File: src/rtl/pkt_assembly_buffer.sv
// Packet assembly buffer: frames serial words into fixed-size packets and queues them in a FWFT FIFO.
// Optional macro PAD_SHORT_EN: zero-pad and commit short frames instead of flagging them as errors.
module pkt_assembly_buffer #(
  parameter int WORD_W        = 8,
  parameter int WORDS_PER_PKT = 4,
  parameter int FIFO_DEPTH    = 4
) (
  input  logic                              clock,
  input  logic                              reset_n,
  input  logic                              recv_data,
  input  logic [WORD_W-1:0]                 payload,
  input  logic                              read_data,
  output logic [WORDS_PER_PKT*WORD_W-1:0]   pkt_out,
  output logic                              pkt_out_avail,
  output logic                              full,
  output logic [$clog2(FIFO_DEPTH+1)-1:0]   count,
  output logic                              pkt_err,
  output logic                              pkt_drop
);
  localparam int PKT_W = WORDS_PER_PKT * WORD_W;
  localparam int CW    = $clog2(WORDS_PER_PKT + 2);
  localparam int AW    = $clog2(FIFO_DEPTH);

  localparam logic [0:0] IDLE     = 1'b0;
  localparam logic [0:0] ASSEMBLE = 1'b1;

  logic [0:0]        state;
  logic [CW-1:0]     wordcnt;
  logic [WORD_W-1:0] slots [WORDS_PER_PKT];
  logic [PKT_W-1:0]  asm_pkt;
  logic              eof, frame_ok, accept, push, pop, empty;
  logic [AW:0]       wr_ptr, rd_ptr;
  logic [PKT_W-1:0]  mem [FIFO_DEPTH];

  assign eof = (state == ASSEMBLE) && !recv_data;

`ifdef PAD_SHORT_EN
  // wordcnt is at least 1 in ASSEMBLE, so anything up to a full packet commits
  assign frame_ok = (wordcnt <= CW'(WORDS_PER_PKT));
`else
  assign frame_ok = (wordcnt == CW'(WORDS_PER_PKT));
`endif

  assign accept = !full || read_data;
  assign push   = eof && frame_ok && accept;
  assign pop    = read_data && !empty;

  always_ff @(posedge clock or negedge reset_n) begin
    if (!reset_n) begin
      state   <= IDLE;
      wordcnt <= '0;
    end else if (eof) begin
      state   <= IDLE;
      wordcnt <= '0;
    end else if (recv_data) begin
      state <= ASSEMBLE;
      // saturate one past a full packet to mark overlong frames
      if (wordcnt <= CW'(WORDS_PER_PKT))
        wordcnt <= wordcnt + 1'b1;
    end
  end

  // wordcnt is 0 in IDLE, so the first word lands in slot 0 without a state check;
  // unfilled slots stay 0 because the buffer is cleared at every frame end
  always_ff @(posedge clock or negedge reset_n) begin
    if (!reset_n) begin
      for (int s = 0; s < WORDS_PER_PKT; s++) slots[s] <= '0;
    end else begin
      for (int s = 0; s < WORDS_PER_PKT; s++) begin
        if (eof)
          slots[s] <= '0;
        else if (recv_data && wordcnt == CW'(s))
          slots[s] <= payload;
      end
    end
  end

  // word 0 goes to the most-significant slot
  for (genvar s = 0; s < WORDS_PER_PKT; s++) begin : g_pack
    assign asm_pkt[(WORDS_PER_PKT-1-s)*WORD_W +: WORD_W] = slots[s];
  end

  always_ff @(posedge clock or negedge reset_n) begin
    if (!reset_n) begin
      pkt_err  <= 1'b0;
      pkt_drop <= 1'b0;
    end else begin
      pkt_err  <= eof && !frame_ok;
      pkt_drop <= eof && frame_ok && !accept;
    end
  end

  always_ff @(posedge clock or negedge reset_n) begin
    if (!reset_n) begin
      wr_ptr <= '0;
      rd_ptr <= '0;
    end else begin
      if (push) wr_ptr <= wr_ptr + 1'b1;
      if (pop)  rd_ptr <= rd_ptr + 1'b1;
    end
  end

  // storage needs no reset: pkt_out is masked to 0 whenever the queue is empty
  always_ff @(posedge clock) begin
    if (push) mem[wr_ptr[AW-1:0]] <= asm_pkt;
  end

  assign count         = wr_ptr - rd_ptr;
  assign empty         = (wr_ptr == rd_ptr);
  assign full          = (wr_ptr[AW-1:0] == rd_ptr[AW-1:0]) && (wr_ptr[AW] != rd_ptr[AW]);
  assign pkt_out_avail = !empty;
  assign pkt_out       = empty ? '0 : mem[rd_ptr[AW-1:0]];

endmodule

File: config.mk
export PLATFORM = ihp-sg13g2
export DESIGN_NAME = pkt_assembly_buffer
export DESIGN_NICKNAME = d
export VERILOG_FILES = /design/src/rtl/pkt_assembly_buffer.sv
export SDC_FILE = /design/constraint.sdc
export NUM_CORES = 1
export LEC_CHECK = 0
export ABC_AREA = 1
export BUFFER_PORTS_ARGS = -buffer_cell sg13g2_buf_2
export CORE_UTILIZATION = 45
export DETAILED_ROUTE_END_ITERATION = 8
export GPL_TIMING_DRIVEN = 0
export PLACE_DENSITY = 0.61
export SLEW_MARGIN = 10
export SYNTH_ARGS = -nofsm -noshare
export SYNTH_HDL_FRONTEND = slang
export SYNTH_SLANG_ARGS = --single-unit
File: constraint.sdc
create_clock -name clock -period 1.25 [get_ports clock]
set_input_delay 0.25 -clock clock [delete_from_list [all_inputs] [get_ports clock]]
set_output_delay 0.25 -clock clock [all_outputs]
set_load 0.02 [all_outputs]
# Word level (Yosys, flattened, before mapping)
# Memories as Yosys holds them, arrays and structs flattened.
# Cells that the tools add are included.
[totals]
register_bits = 44
latch_bits = 0
ram_bits = 128
rom_bits = 0
input_bits = 12
out_inout_bits = 39
word_cells = 64
memories = 1
[classes]
n_addsub = 4
mul = 0
div_mod_pow = 0
order_cmp = 1
eq_ne = 7
shift = 0
n_mux = 16
n_bitwise = 0
n_reduce_logical = 25
[mem_list]
columns = ["name", "depth", "word_bits", "read_ports", "rd_ports_with_merged_regs", "write_ports", "line_no", "text"]
rows = [
  ["mem", 4, 32, 1, 0, 1, "33", "logic [PKT_W-1:0] mem [FIFO_DEPTH];"],
]
[op_table]
columns = ["operator", "n"]
rows = [
  ["$mux 8", 8],
  ["$mux 32", 1],
  ["$reduce_bool 2->1", 6],
  ["$logic_and 1x1->1", 11],
  ["$add 3x1->3 const B", 3],
  ["$mux 3", 3],
  ["$eq 3x2->1 const B", 2],
  ["$logic_not 1->1", 5],
  ["$mux 1", 4],
  ["$eq 3x1->1 const B", 1],
  ["$eq 3x3->1", 1],
  ["$eq 3x3->1 const B", 1],
  ["$le 3x3->1 const B", 1],
  ["$logic_not 3->1", 1],
  ["$sub 3x3->3", 1],
  ["$eq 2x2->1", 1],
  ["$reduce_and 2->1", 1],
  ["$logic_or 1x1->1", 1],
  ["$ne 1x1->1", 1],
]

# Logic depth before layout (Yosys ltp)
# Gate-level depths: netlist (run 1).
[logic_depth]
depth_word = 7
mapped_depth = 10
depth_no_buf = 7

# Least setup slack after synthesis (run 1)
# OpenSTA, ideal clock, no wires.
[synth_path]
path_kind = "flip-flop to output port"
start = "reg wr_ptr[0]"
end = "out pkt_out[10]"
arrival_ns = 1.002
required_ns = 1.000
slack_ns = -0.002
path_stages_with_launch = 9
path_buffers = 3
path_cell_list = "dfrbpq_1 > buf_8 > xor2_1 > inv_1 > nand2_1 > nor2_1 > buf_2 > buf_2 > nor2_1"
[synth_between]
elab_chain_cells = 2
[synth_lines]
columns = ["item", "line_no", "text"]
rows = [
  ["start: declaration", "32", "logic [AW:0] wr_ptr, rd_ptr;"],
  ["start signal: assignment", "98", "if (push) wr_ptr <= wr_ptr + 1'b1;"],
  ["$eq 3x3->1", "109", "assign empty = (wr_ptr == rd_ptr);"],
  ["$mux 32", "112", "assign pkt_out = empty ? '0 : mem[rd_ptr[AW-1:0]];"],
  ["end: declaration", "13", "output logic [WORDS_PER_PKT*WORD_W-1:0] pkt_out,"],
]
# Every way passes these cells.

# Worst setup path in the final report (run 1)
[layout_path]
start = "reg rd_ptr[0]"
end = "out pkt_out[31]"
[layout_between]
elab_chain_cells = 2
word_cells_on_any_way = 3
classes_between = "1 x eq/ne; 1 x mux; 1 x memory"
[layout_lines]
columns = ["item", "line_no", "text"]
rows = [
  ["start: declaration", "32", ""],
  ["start signal: assignment", "99", "if (pop) rd_ptr <= rd_ptr + 1'b1;"],
  ["$mem_v2 4x32 or $eq 3x3->1 (tied branches)", "--", ""],
  ["$mux 32 *", "112", ""],
]
# Mark *: on every way between the ends. The rest lies on a longest branch, timed or not.

==> results by group, run 1 <==
Routing
  • Drc violations: 0
  • Final WL: 45.2 mm
  • Metal4 routed WL: 2.65 mm
  • Post-DR wirelength/cell: 33.3 µm
  • DRT Metal2 WL: ~22 mm
  • Vias: 8353
  • Pre-Repair DR Iteration Count: 5
  • Initial DRC count: 575
  • Metal3 WL post-DR: approximately 21 mm
  • Antenna viol nets, final: 0
  • Vias/cell: 6.15
  • Top layer in use: Metal5

Floorplan
  • Starting Density: 46.1%
  • # rows: 50
  • Die area: 52000 µm²
  • Tapcell Cnt: 0
  • Die width: approximately 230 µm
  • Vert. Die Dim: between 200 and 250 µm
  • Core Box Area: 36400 µm²
  • # IOs: 51

STA
  • Endpoints failing hold: 0
  • WHS: 0.0257 ns
  • Final WS setup: -0.508 ns
  • Max_slew headroom: 86.6%
  • Pins over their fanout limit: 1
  • Final period utilization: 141%
  • RSZ-0062 raised after global routing: yes
  • Slew at the pin closest to its max-slew limit: about 0.34 ns
  • Slew Viols, Final: 0
  • FMAX: 0.569 GHz
  • Worst Skew: 0.00490 ns
  • # setup viols final: ~170
  • Clock period minus worst slack: 1.76 ns

GRT
  • Total GRT Usage: a little under an eighth
  • Pin count of the biggest net entering global routing: 17
  • First-pass GRT wire length: 66.2 mm
  • Vias in the first global route: 8521
  • Congestion Overflow GR: 0
  • Initial antenna violation count: 0

CTS
  • Cts hold-fix bufs: 0
  • Sink Count: 172
  • Max Root-Sink Buffers: 3
  • TritonCTS buffer count: 49
  • CTS root buf: buf_8
  • Clock transition at path regs: 0.03 ns
  • H-tree depth: 5
  • CTS tree: built
  • Worst-skew pair later-pin latency: 0.37 ns

Critical path
  • Worst Setup EP: pkt_out[31]
  • Crit Path Class: reg -> out
  • Crit Path Max Fanout: 8
  • Cells along the critical path: buf_8, buf_1, nand2_1, inv_4, buf_8, buf_8, a221oi_1, nor2_1, buf_2
  • Reg-to-reg slack, setup: -0.48 ns
  • CP max stage cell: a221oi_1
  • Critical Path AT: 1.51 ns
  • Reg2reg path depth: 17
  • R2R Path End: mem[2][18]$_DFFE_PP_
  • CP peak stage delay: ~0.27 ns
  • CP endpoint kind: primary output
  • WP data required: 1.00 ns
  • Reg-to-Reg Start: rd_ptr[0]$_DFFE_PN0P_
  • Most common cell on crit path: buf_8
  • Critical Path Start: rd_ptr[0]$_DFFE_PN0P_
  • Startpoint class of the critical path: flop

Logic synthesis
  • Yosys warning count: 1
  • Post-synthesis cell type count: 24
  • Mean Syn Cell Area: 17.6 µm²
  • Post-synthesis sequential area ratio: 50.2%
  • Cells after Synth: 955
  • Mapped cell area: 16800 µm²
  • Yosys reg bits: about 170

Finish
  • Layout area overhead: 44.5%
  • Share of cells above drive strength 1: 41.7%
  • Final #Nets: 1360
  • # diodes: 0

Placed design
  • Gpl congestion: 0.495
  • DP HPWL: 32.0 mm
  • IO buf count: 50

Run status
  • Status: finished, violations left
  • Failing checks: max-fanout violations, negative setup slack

Min path
  • Hold WC Path Type: in -> reg

Pwr
  • Peak VDD IR: 18.0 mV
  • Total Power: about 27000 µW
  • Power Density: 1120 nW/µm²
  • Lkg Pwr: 1.01 µW

Flow run
  • Max-cap violations: 0
[cell families after synthesis]
| logic type | Yosys count | synth area share, % |
|---|---|---|
| and+or+nand+nor | 493 | 29.8 |
| xor gates and xnor gates | 10 | 0.866 |
| AOI/OAI and AO/OA | 139 | 8.59 |
| buffers and inverters | 140 | 10.5 |
| other | 1 | 0.0433 |
| DFF | 172 | 50.2 |
[sequential cells by signal (all words and copies together), names as in the netlist]
signal    cells
mem         128
asm_pkt      32
rd_ptr        3
wordcnt       3
wr_ptr        3
pkt_drop      1
pkt_err       1
state         1
[worst max-delay path, delay by kind of cell, from the launching register on]
family                 cells  cell delay (ns)
AO/OA/AOI/OAI              1             0.27
AND/OR/NAND/NOR            2             0.15
buffers and inverters      6             0.54
flip-flops                 1             0.18
[layer usage]
layer	track usage [%]	vias to the layer above
Metal1	-	4094
Metal2	27.2	3907
Metal3	19.4	350
Metal4	0.581	2
Metal5	0	-
[cell usage in the layout, fill, tap and decap left out, drive strengths merged]
cell	instances
a21oi	45
a221oi	32
buf	358
dfrbpq	172
inv	58
nand2	282
nand3	24
nand4	129
nor2	52
nor2b	4
nor3	2
o21ai	62
tiehi	128
xnor2	6
xor2	4
[worst min path at each step]
| stage | from | endpoint | depth (start not counted) |
|---|---|---|---|
| floorplan | mem[1][0]$_DFFE_PP_ | mem[1][0]$_DFFE_PP_ | 2 |
| global placement | mem[1][2]$_DFFE_PP_ | mem[1][2]$_DFFE_PP_ | 2 |
| detailed placement | mem[1][10]$_DFFE_PP_ | mem[1][10]$_DFFE_PP_ | 2 |
| CTS | recv_data | state$_DFFE_PN0P_ | 2 |
| global route | recv_data | state$_DFFE_PN0P_ | 2 |
| finish | recv_data | state$_DFFE_PN0P_ | 2 |
[cell type report]
type / count / area [µm²]
Timing Repair Buffer: 222 / 4400
Clock inverter: 12 / 65.3
Clock buffer: 49 / 1500
Fill cell: 1666 / 12200
Multi-Input combinational cell: 642 / 6750
Inverter: 46 / 272
Sequential cell: 172 / 8430
Tie cell: 128 / 929
Buffer: 87 / 1880
[repair_timing]
action,in CTS,in global routing
pin swaps,133,23
setup buffers,81,17
resized for setup,343,38
setup endpoints to repair,163,184
[power by group]
part | switching (µW) | internal [µW]
logic | 5170 | 5710
registers | 945 | 9610
clock network | 1900 | 3830
[Yosys cell counts (all sizes together)]
cell	instances	area share, %
nand2	282	17
dfrbpq	172	50
nand4	129	8.4
buf	94	9.0
o21ai	62	3.4
nor2	52	2.3
inv	46	1.5
a21oi	45	2.5
a221oi	32	2.8
nand3	24	1.3
xnor2	6	0.52
nor2b	4	0.22
xor2	4	0.35
nor3	2	0.15
tiehi	1	0.043
[stage by stage]
step                worst slack, ns  util, %  setup TNS (ns)  cells  area (µm²)
global placement             -0.384     49.9          -20.56   1132       18100
finish                       -0.508     66.6          -69.30   1358       24200
CTS                          -0.485     65.9          -41.01   1350       24000
global route                 -0.616     66.6          -82.43   1358       24200
floorplan                   0.00166        -               0   1082       17700
detailed placement           -0.641     51.6          -70.54   1218       18800
Note: power is estimated with default switching activity, not from simulation.
==> run 2: changes to the inputs <==
--- a/config.mk
+++ b/config.mk
@@ -10,6 +10,7 @@
 export CORE_UTILIZATION = 45
 export DETAILED_ROUTE_END_ITERATION = 8
 export GPL_TIMING_DRIVEN = 0
+export MAX_ROUTING_LAYER = Metal4
 export PLACE_DENSITY = 0.61
 export SLEW_MARGIN = 10
 export SYNTH_ARGS = -nofsm -noshare
==> results by group, run 2 (synthesis results as in run 1) <==
Run status
  • Status: finished, violations left (unchanged)
  • Failing checks: max-fanout violations, negative setup slack (unchanged)

Finish
  • Layout area overhead: 44.5% (unchanged)
  • Max reg flops: 128 (unchanged)
  • Post-route cell area: 24200 µm² (unchanged)
  • Final core utilization: 66.6% (unchanged)
  • Share of cells above drive strength 1: 41.7% (unchanged)
  • Final #Nets: 1360 (unchanged)
  • Leading cell type in the layout, fill and taps excluded: nand2_2 (unchanged)
  • Fin cells: 1358 (unchanged)
  • Commonest cells after routing, fill and taps aside: 245 x nand2_2, 170 x dfrbpq_1, 129 x nand4_1, 128 x tiehi, 99 x buf_8 (unchanged)
  • # diodes: 0 (unchanged)

Floorplan
  • Tapcell Cnt: 0 (unchanged)
  • # IOs: 51 (unchanged)
  • Die width: 228 µm (unchanged)
  • # rows: 50 (unchanged)
  • Starting Density: 46.1% (unchanged)
  • Die area: 52000 µm² (unchanged)
  • Vert. Die Dim: 228 µm (unchanged)
  • Core Box Area: 36400 µm² (unchanged)

CTS
  • CTS tree: built (unchanged)
  • Worst-skew pair later-pin latency: 0.37 ns (about the same)
  • Clock transition at path regs: 0.03 ns (about the same)
  • H-tree depth: 5 (unchanged)
  • Cts hold-fix bufs: 0 (unchanged)
  • CTS root buf: buf_8 (unchanged)
  • Max Root-Sink Buffers: 3 (unchanged)
  • TritonCTS buffer count: 49 (unchanged)
  • Sink Count: 172 (unchanged)

Placed design
  • Gpl congestion: 0.616 (was 0.495)
  • Dpl cell area: 18800 µm² (unchanged)
  • Cells after DPL: 1218 (unchanged)
  • DP HPWL: 32.0 mm (unchanged)
  • IO buf count: 50 (unchanged)

Pwr
  • Peak VDD IR: 18.0 mV (about the same)
  • Total Power: 27200 µW (about the same)
  • Power Density: 1120 nW/µm² (about the same)
  • Flop pwr share: 38.9% (about the same)
  • Gate power share: 40.1% (about the same)
  • Switching Fraction: 29.5% (about the same)
  • P_sw: 8010 µW (about the same)
  • Internal power: 19100 µW (about the same)
  • Clock share of power: 21.0% (was 21.1%)
  • Lkg Pwr: 1.01 µW (unchanged)

Routing
  • Metal4 routed WL: 2.72 mm (was 2.65 mm)
  • Initial DRC count: 573 (was 575)
  • Antenna viol nets, final: 0 (unchanged)
  • Metal3 WL post-DR: 20.8 mm (about the same)
  • Pre-Repair DR Iteration Count: 4 (was 5)
  • Vias: 8356 (was 8353)
  • Post-DR wirelength/cell: 33.3 µm (about the same)
  • Vias/cell: 6.15 (about the same)
  • DRT Metal2 WL: 21.7 mm (about the same)
  • Final WL: 45.2 mm (about the same)
  • Drc violations: 0 (unchanged)

STA
  • RSZ-0062 raised after global routing: yes (unchanged)
  • Pins over their fanout limit: 1 (unchanged)
  • Endpoints failing hold: 0 (unchanged)
  • FMAX: 0.567 GHz (was 0.569 GHz)
  • Max_slew headroom: 86.3% (was 86.6%)
  • Final WS setup: -0.512 ns (was -0.508 ns)
  • Worst Skew: 0.00383 ns (was 0.00490 ns)
  • Slew Viols, Final: 0 (unchanged)
  • Slew at the pin closest to its max-slew limit: 0.344 ns (was 0.336 ns)
  • Clock period minus worst slack: 1.76 ns (about the same)
  • Final period utilization: 141% (about the same)
  • # setup viols final: 169 (unchanged)

GRT
  • Initial antenna violation count: 0 (unchanged)
  • Pin count of the biggest net entering global routing: 17 (unchanged)
  • First-pass GRT wire length: 66.4 mm (was 66.2 mm)
  • Vias in the first global route: 8602 (was 8521)
  • Congestion Overflow GR: 0 (unchanged)
  • Total GRT Usage: 16.0% (was 11.6%)

Flow run
  • Max-cap violations: 0 (unchanged)

Critical path
  • Critical Path AT: 1.51 ns (about the same)
  • Crit Path Max Fanout: 8 (unchanged)
  • CP endpoint kind: primary output (unchanged)
  • WP data required: 1.00 ns (about the same)
  • Crit Path Class: reg -> out (unchanged)
  • Startpoint class of the critical path: flop (unchanged)

Min path
  • Hold WC Path Type: in -> reg (unchanged)
run 2: critical path, cell delays in order (launching register included):
cell      delay (ns)
dfrbpq_2        0.18
buf_8           0.09
buf_1           0.08
nand2_1         0.07
inv_4           0.06
buf_8           0.10
buf_8           0.10
a221oi_1        0.27
nor2_1          0.08
buf_2           0.11
run 2: repair_timing:
| action | in CTS | in global routing |
|---|---|---|
| resized for setup | 343 | 38 |
| cloned | 0 | 0 |
| endpoints found under the setup margin | 163 | 184 |
| setup buffers | 81 | 17 |
| pin swaps | 133 | 22 |
run 2: power by group through the flow:
stage                     clock, µW  combinational [µW]  sequential [µW]
final                          5710               10900            10600
after global routing           5990               11600            10700
after CTS                      5730               10300            10500
after detailed placement          0                6400            10600
after global placement            0                5840            10500
after floorplan                   0                3850            10200
run 2: metrics by stage:
stage | worst slack (ns) | hold WS, ns | TNS, ns
floorplan | 0.00166 | 0.265 | 0
global placement | -0.384 | 0.274 | -20.56
detailed placement | -0.641 | 0.277 | -70.54
CTS | -0.485 | 0.0153 | -41.01
global route | -0.618 | 0.0156 | -82.94
finish | -0.512 | 0.0285 | -70.59
run 2: routing by layer:
metal	track usage [%]	share of wire (%)
Metal5	-	0
Metal3	19.4	46
Metal2	26.9	48
Metal4	0.808	6.0
run 2: final cells by class:
cell class	instances	area, µm²
fill	1666	12200
multi-input combinational	642	6750
buffer	87	1880
sequential	172	8430
clock inverter	12	65.3
clock buffer	49	1500
inverter	46	272
timing repair buffer	222	4400
tie	128	929
run 2: final timing paths:
path | start | end | slack, ns | cells after the start
min in group asynchronous | reset_n | asm_pkt[31]$_DFFE_PN0P_ | 0.21 | 2
min | recv_data | state$_DFFE_PN0P_ | 0.03 | 2
min reg2reg | mem[1][3]$_DFFE_PP_ | mem[1][3]$_DFFE_PP_ | 0.28 | 2
max in group asynchronous | reset_n | asm_pkt[21]$_DFFE_PN0P_ | 0.49 | 4
max | rd_ptr[0]$_DFFE_PN0P_ | pkt_out[31] | -0.51 | 9
max reg2reg | rd_ptr[0]$_DFFE_PN0P_ | mem[2][18]$_DFFE_PP_ | -0.49 | 17
==> run 3: changes to the inputs <==
--- a/config.mk
+++ b/config.mk
@@ -8,10 +8,11 @@
 export ABC_AREA = 1
 export BUFFER_PORTS_ARGS = -buffer_cell sg13g2_buf_2
 export CORE_UTILIZATION = 45
+export CTS_CLUSTER_DIAMETER = 120
 export DETAILED_ROUTE_END_ITERATION = 8
 export GPL_TIMING_DRIVEN = 0
 export MAX_ROUTING_LAYER = Metal4
-export PLACE_DENSITY = 0.61
+export PLACE_DENSITY = 0.64
 export SLEW_MARGIN = 10
 export SYNTH_ARGS = -nofsm -noshare
 export SYNTH_HDL_FRONTEND = slang
==> constraint.sdc (replaced) <==
create_clock -name clock -period 1.4 [get_ports clock]
set_input_delay 0.28 -clock clock [delete_from_list [all_inputs] [get_ports clock]]
set_output_delay 0.28 -clock clock [all_outputs]
set_load 0.02 [all_outputs]
==> results by group, run 3 (synthesis results as in run 1) <==
Finish
  • Post-route cell area: 23900 µm² (was 24200 µm²)
  • Max reg flops: 128 (unchanged)
  • Sequential cell area: 8430 µm² (unchanged)
  • # diodes: 0 (unchanged)
  • Layout area overhead: 42.4% (was 44.5%)
  • Footprint of the multi-input gates: 6750 µm² (about the same)
  • Final #Nets: 1341 (was 1360)
  • Share of cells above drive strength 1: 41.7% (about the same)
  • Leading cell type in the layout, fill and taps excluded: nand2_2 (unchanged)
  • Commonest cells after routing, fill and taps aside: 250 x nand2_2, 170 x dfrbpq_1, 129 x nand4_1, 128 x tiehi, 91 x buf_8 (was 245 x nand2_2, 170 x dfrbpq_1, 129 x nand4_1, 128 x tiehi, 99 x buf_8)
  • Layout fillers: 1659 (was 1666)

CTS
  • Clock transition at path regs: 0.03 ns (about the same)
  • Max Root-Sink Buffers: 3 (unchanged)
  • TritonCTS buffer count: 49 (unchanged)
  • H-tree depth: 5 (unchanged)
  • Sink Count: 172 (unchanged)
  • CTS root buf: buf_8 (unchanged)
  • CTS tree: built (unchanged)
  • Worst-skew pair later-pin latency: 0.37 ns (about the same)

Routing
  • Post-DR wirelength/cell: 33.1 µm (was 33.3 µm)
  • Drc violations: 0 (unchanged)
  • Vias/cell: 6.15 (about the same)
  • Pre-Repair DR Iteration Count: 5 (was 4)
  • Antenna viol nets, final: 0 (unchanged)
  • Final WL: 44.3 mm (was 45.2 mm)
  • Initial DRC count: 489 (was 573)
  • Vias: 8239 (was 8356)

STA
  • FMAX: 0.580 GHz
  • Worst Skew: 0.00472 ns (was 0.00383 ns)
  • Final period utilization: 123%
  • Endpoints failing hold: 0 (unchanged)
  • RSZ-0062 raised after global routing: yes (unchanged)
  • Clock period minus worst slack: 1.72 ns
  • Final WS setup: -0.323 ns (was -0.512 ns)
  • Slew at the pin closest to its max-slew limit: 0.345 ns (was 0.344 ns)
  • Slew Viols, Final: 0 (unchanged)
  • Pins over their fanout limit: 1 (unchanged)
  • Max_slew headroom: 86.2% (was 86.3%)
  • # setup viols final: 161 (was 169)

GRT
  • Congestion Overflow GR: 0 (unchanged)
  • Total GRT Usage: 15.3% (was 16.0%)
  • First-pass GRT wire length: 63.7 mm (was 66.4 mm)
  • Pin count of the biggest net entering global routing: 17 (unchanged)
  • Vias in the first global route: 8314 (was 8602)
  • Initial antenna violation count: 0 (unchanged)

Flow run
  • Max-cap violations: 0 (unchanged)

Placed design
  • Dpl cell area: 18800 µm² (unchanged)
  • DP HPWL: 31.6 mm (was 32.0 mm)
  • IO buf count: 50 (unchanged)
  • Gpl congestion: 0.629 (was 0.616)

Pwr
  • Total Power: 23700 µW (was 27200 µW)
  • Power Density: 992 nW/µm² (was 1120 nW/µm²)
  • Peak VDD IR: 23.5 mV (was 18.0 mV)
  • Lkg Pwr: 1.03 µW (was 1.01 µW)

Critical path
  • WP data required: 1.12 ns (was 1.00 ns)
  • Startpoint class of the critical path: flop (unchanged)
  • Crit Path Max Fanout: 8 (unchanged)
  • CP endpoint kind: primary output (unchanged)
  • Critical Path AT: 1.44 ns (was 1.51 ns)
  • Crit Path Class: reg -> out (unchanged)

Floorplan
  • Die width: 228 µm (unchanged)
  • Starting Density: 46.1% (unchanged)
  • Vert. Die Dim: 228 µm (unchanged)
  • # IOs: 51 (unchanged)
  • Die area: 52000 µm² (unchanged)
  • Tapcell Cnt: 0 (unchanged)
  • Core Box Area: 36400 µm² (unchanged)
  • # rows: 50 (unchanged)

Run status
  • Status: finished, violations left (unchanged)
  • Failing checks: max-fanout violations, negative setup slack (unchanged)

Min path
  • Hold WC Path Type: in -> reg (unchanged)
## run 3: changes by cell type in the layout (fill, tap and decap cells not counted), sizes merged
| cell | change |
|---|---|
| buf | -19 |
## run 3: routing by layer
layer   up-vias  wire length, µm  global-route usage, %
Metal3      267            20200                   18.4
Metal1     4056                -                      -
Metal5        -                0                      -
Metal2     3916            22100                   26.6
Metal4        0             2010                  0.194
## run 3: area by class of cell
cell class	count	share of cell area [%]
Sequential cell	172	35.3
Clock buffer	49	6.30
Inverter	46	1.16
Timing Repair Buffer	206	17.5
Multi-Input combinational cell	642	28.3
Buffer	84	7.30
Tie cell	128	3.89
Clock inverter	12	0.274
## run 3: per-stage QoR
stage / setup WS [ns] / std cells / utilization, % / hold slack, ns / TNS [ns]
finish: -0.323 / 1339 / 65.6 / 0.0633 / -18.20
global route: -0.435 / 1339 / 65.6 / 0.0290 / -29.43
CTS: -0.363 / 1317 / 62.8 / 0.0445 / -12.12
detailed placement: -0.516 / 1218 / 51.6 / 0.278 / -47.84
global placement: -0.299 / 1132 / 49.9 / 0.274 / -5.59
floorplan: 0.118 / 1082 / - / 0.265 / 0
## run 3: worst paths after layout
kind | cells after the start | from | slack, ns | to
setup / recovery | 10 | rd_ptr[0]$_DFFE_PN0P_ | -0.32 | pkt_out[4]
min in group asynchronous | 2 | reset_n | 0.29 | asm_pkt[0]$_DFFE_PN0P_
max in group asynchronous | 4 | reset_n | 0.64 | asm_pkt[17]$_DFFE_PN0P_
hold reg to reg | 2 | mem[1][6]$_DFFE_PP_ | 0.28 | mem[1][6]$_DFFE_PP_
hold / removal | 2 | recv_data | 0.06 | state$_DFFE_PN0P_
setup reg to reg | 13 | rd_ptr[0]$_DFFE_PN0P_ | -0.13 | mem[2][30]$_DFFE_PP_
## run 3: timing repair
action,4_1_cts,5_1_grt
resized for setup,287,97
endpoints found under the setup margin,149,165
pin swaps,83,55
hold buffers,0,0
setup buffers,41,34
endpoints found under the hold margin,0,0
## run 3: worst max-delay path, cell delays in order (launching register included)
cell and delay, ns:
dfrbpq_1 0.18, buf_8 0.10, buf_16 0.08, buf_16 0.08, buf_8 0.08, buf_16 0.08
o21ai_1 0.14, a21oi_2 0.06, a221oi_1 0.11, nor2_1 0.06, buf_2 0.10
## run 3: power by group
group          switching, µW  internal (µW)
Sequential               855           8580
Combinational           4470           4660
Clock                   1690           3420
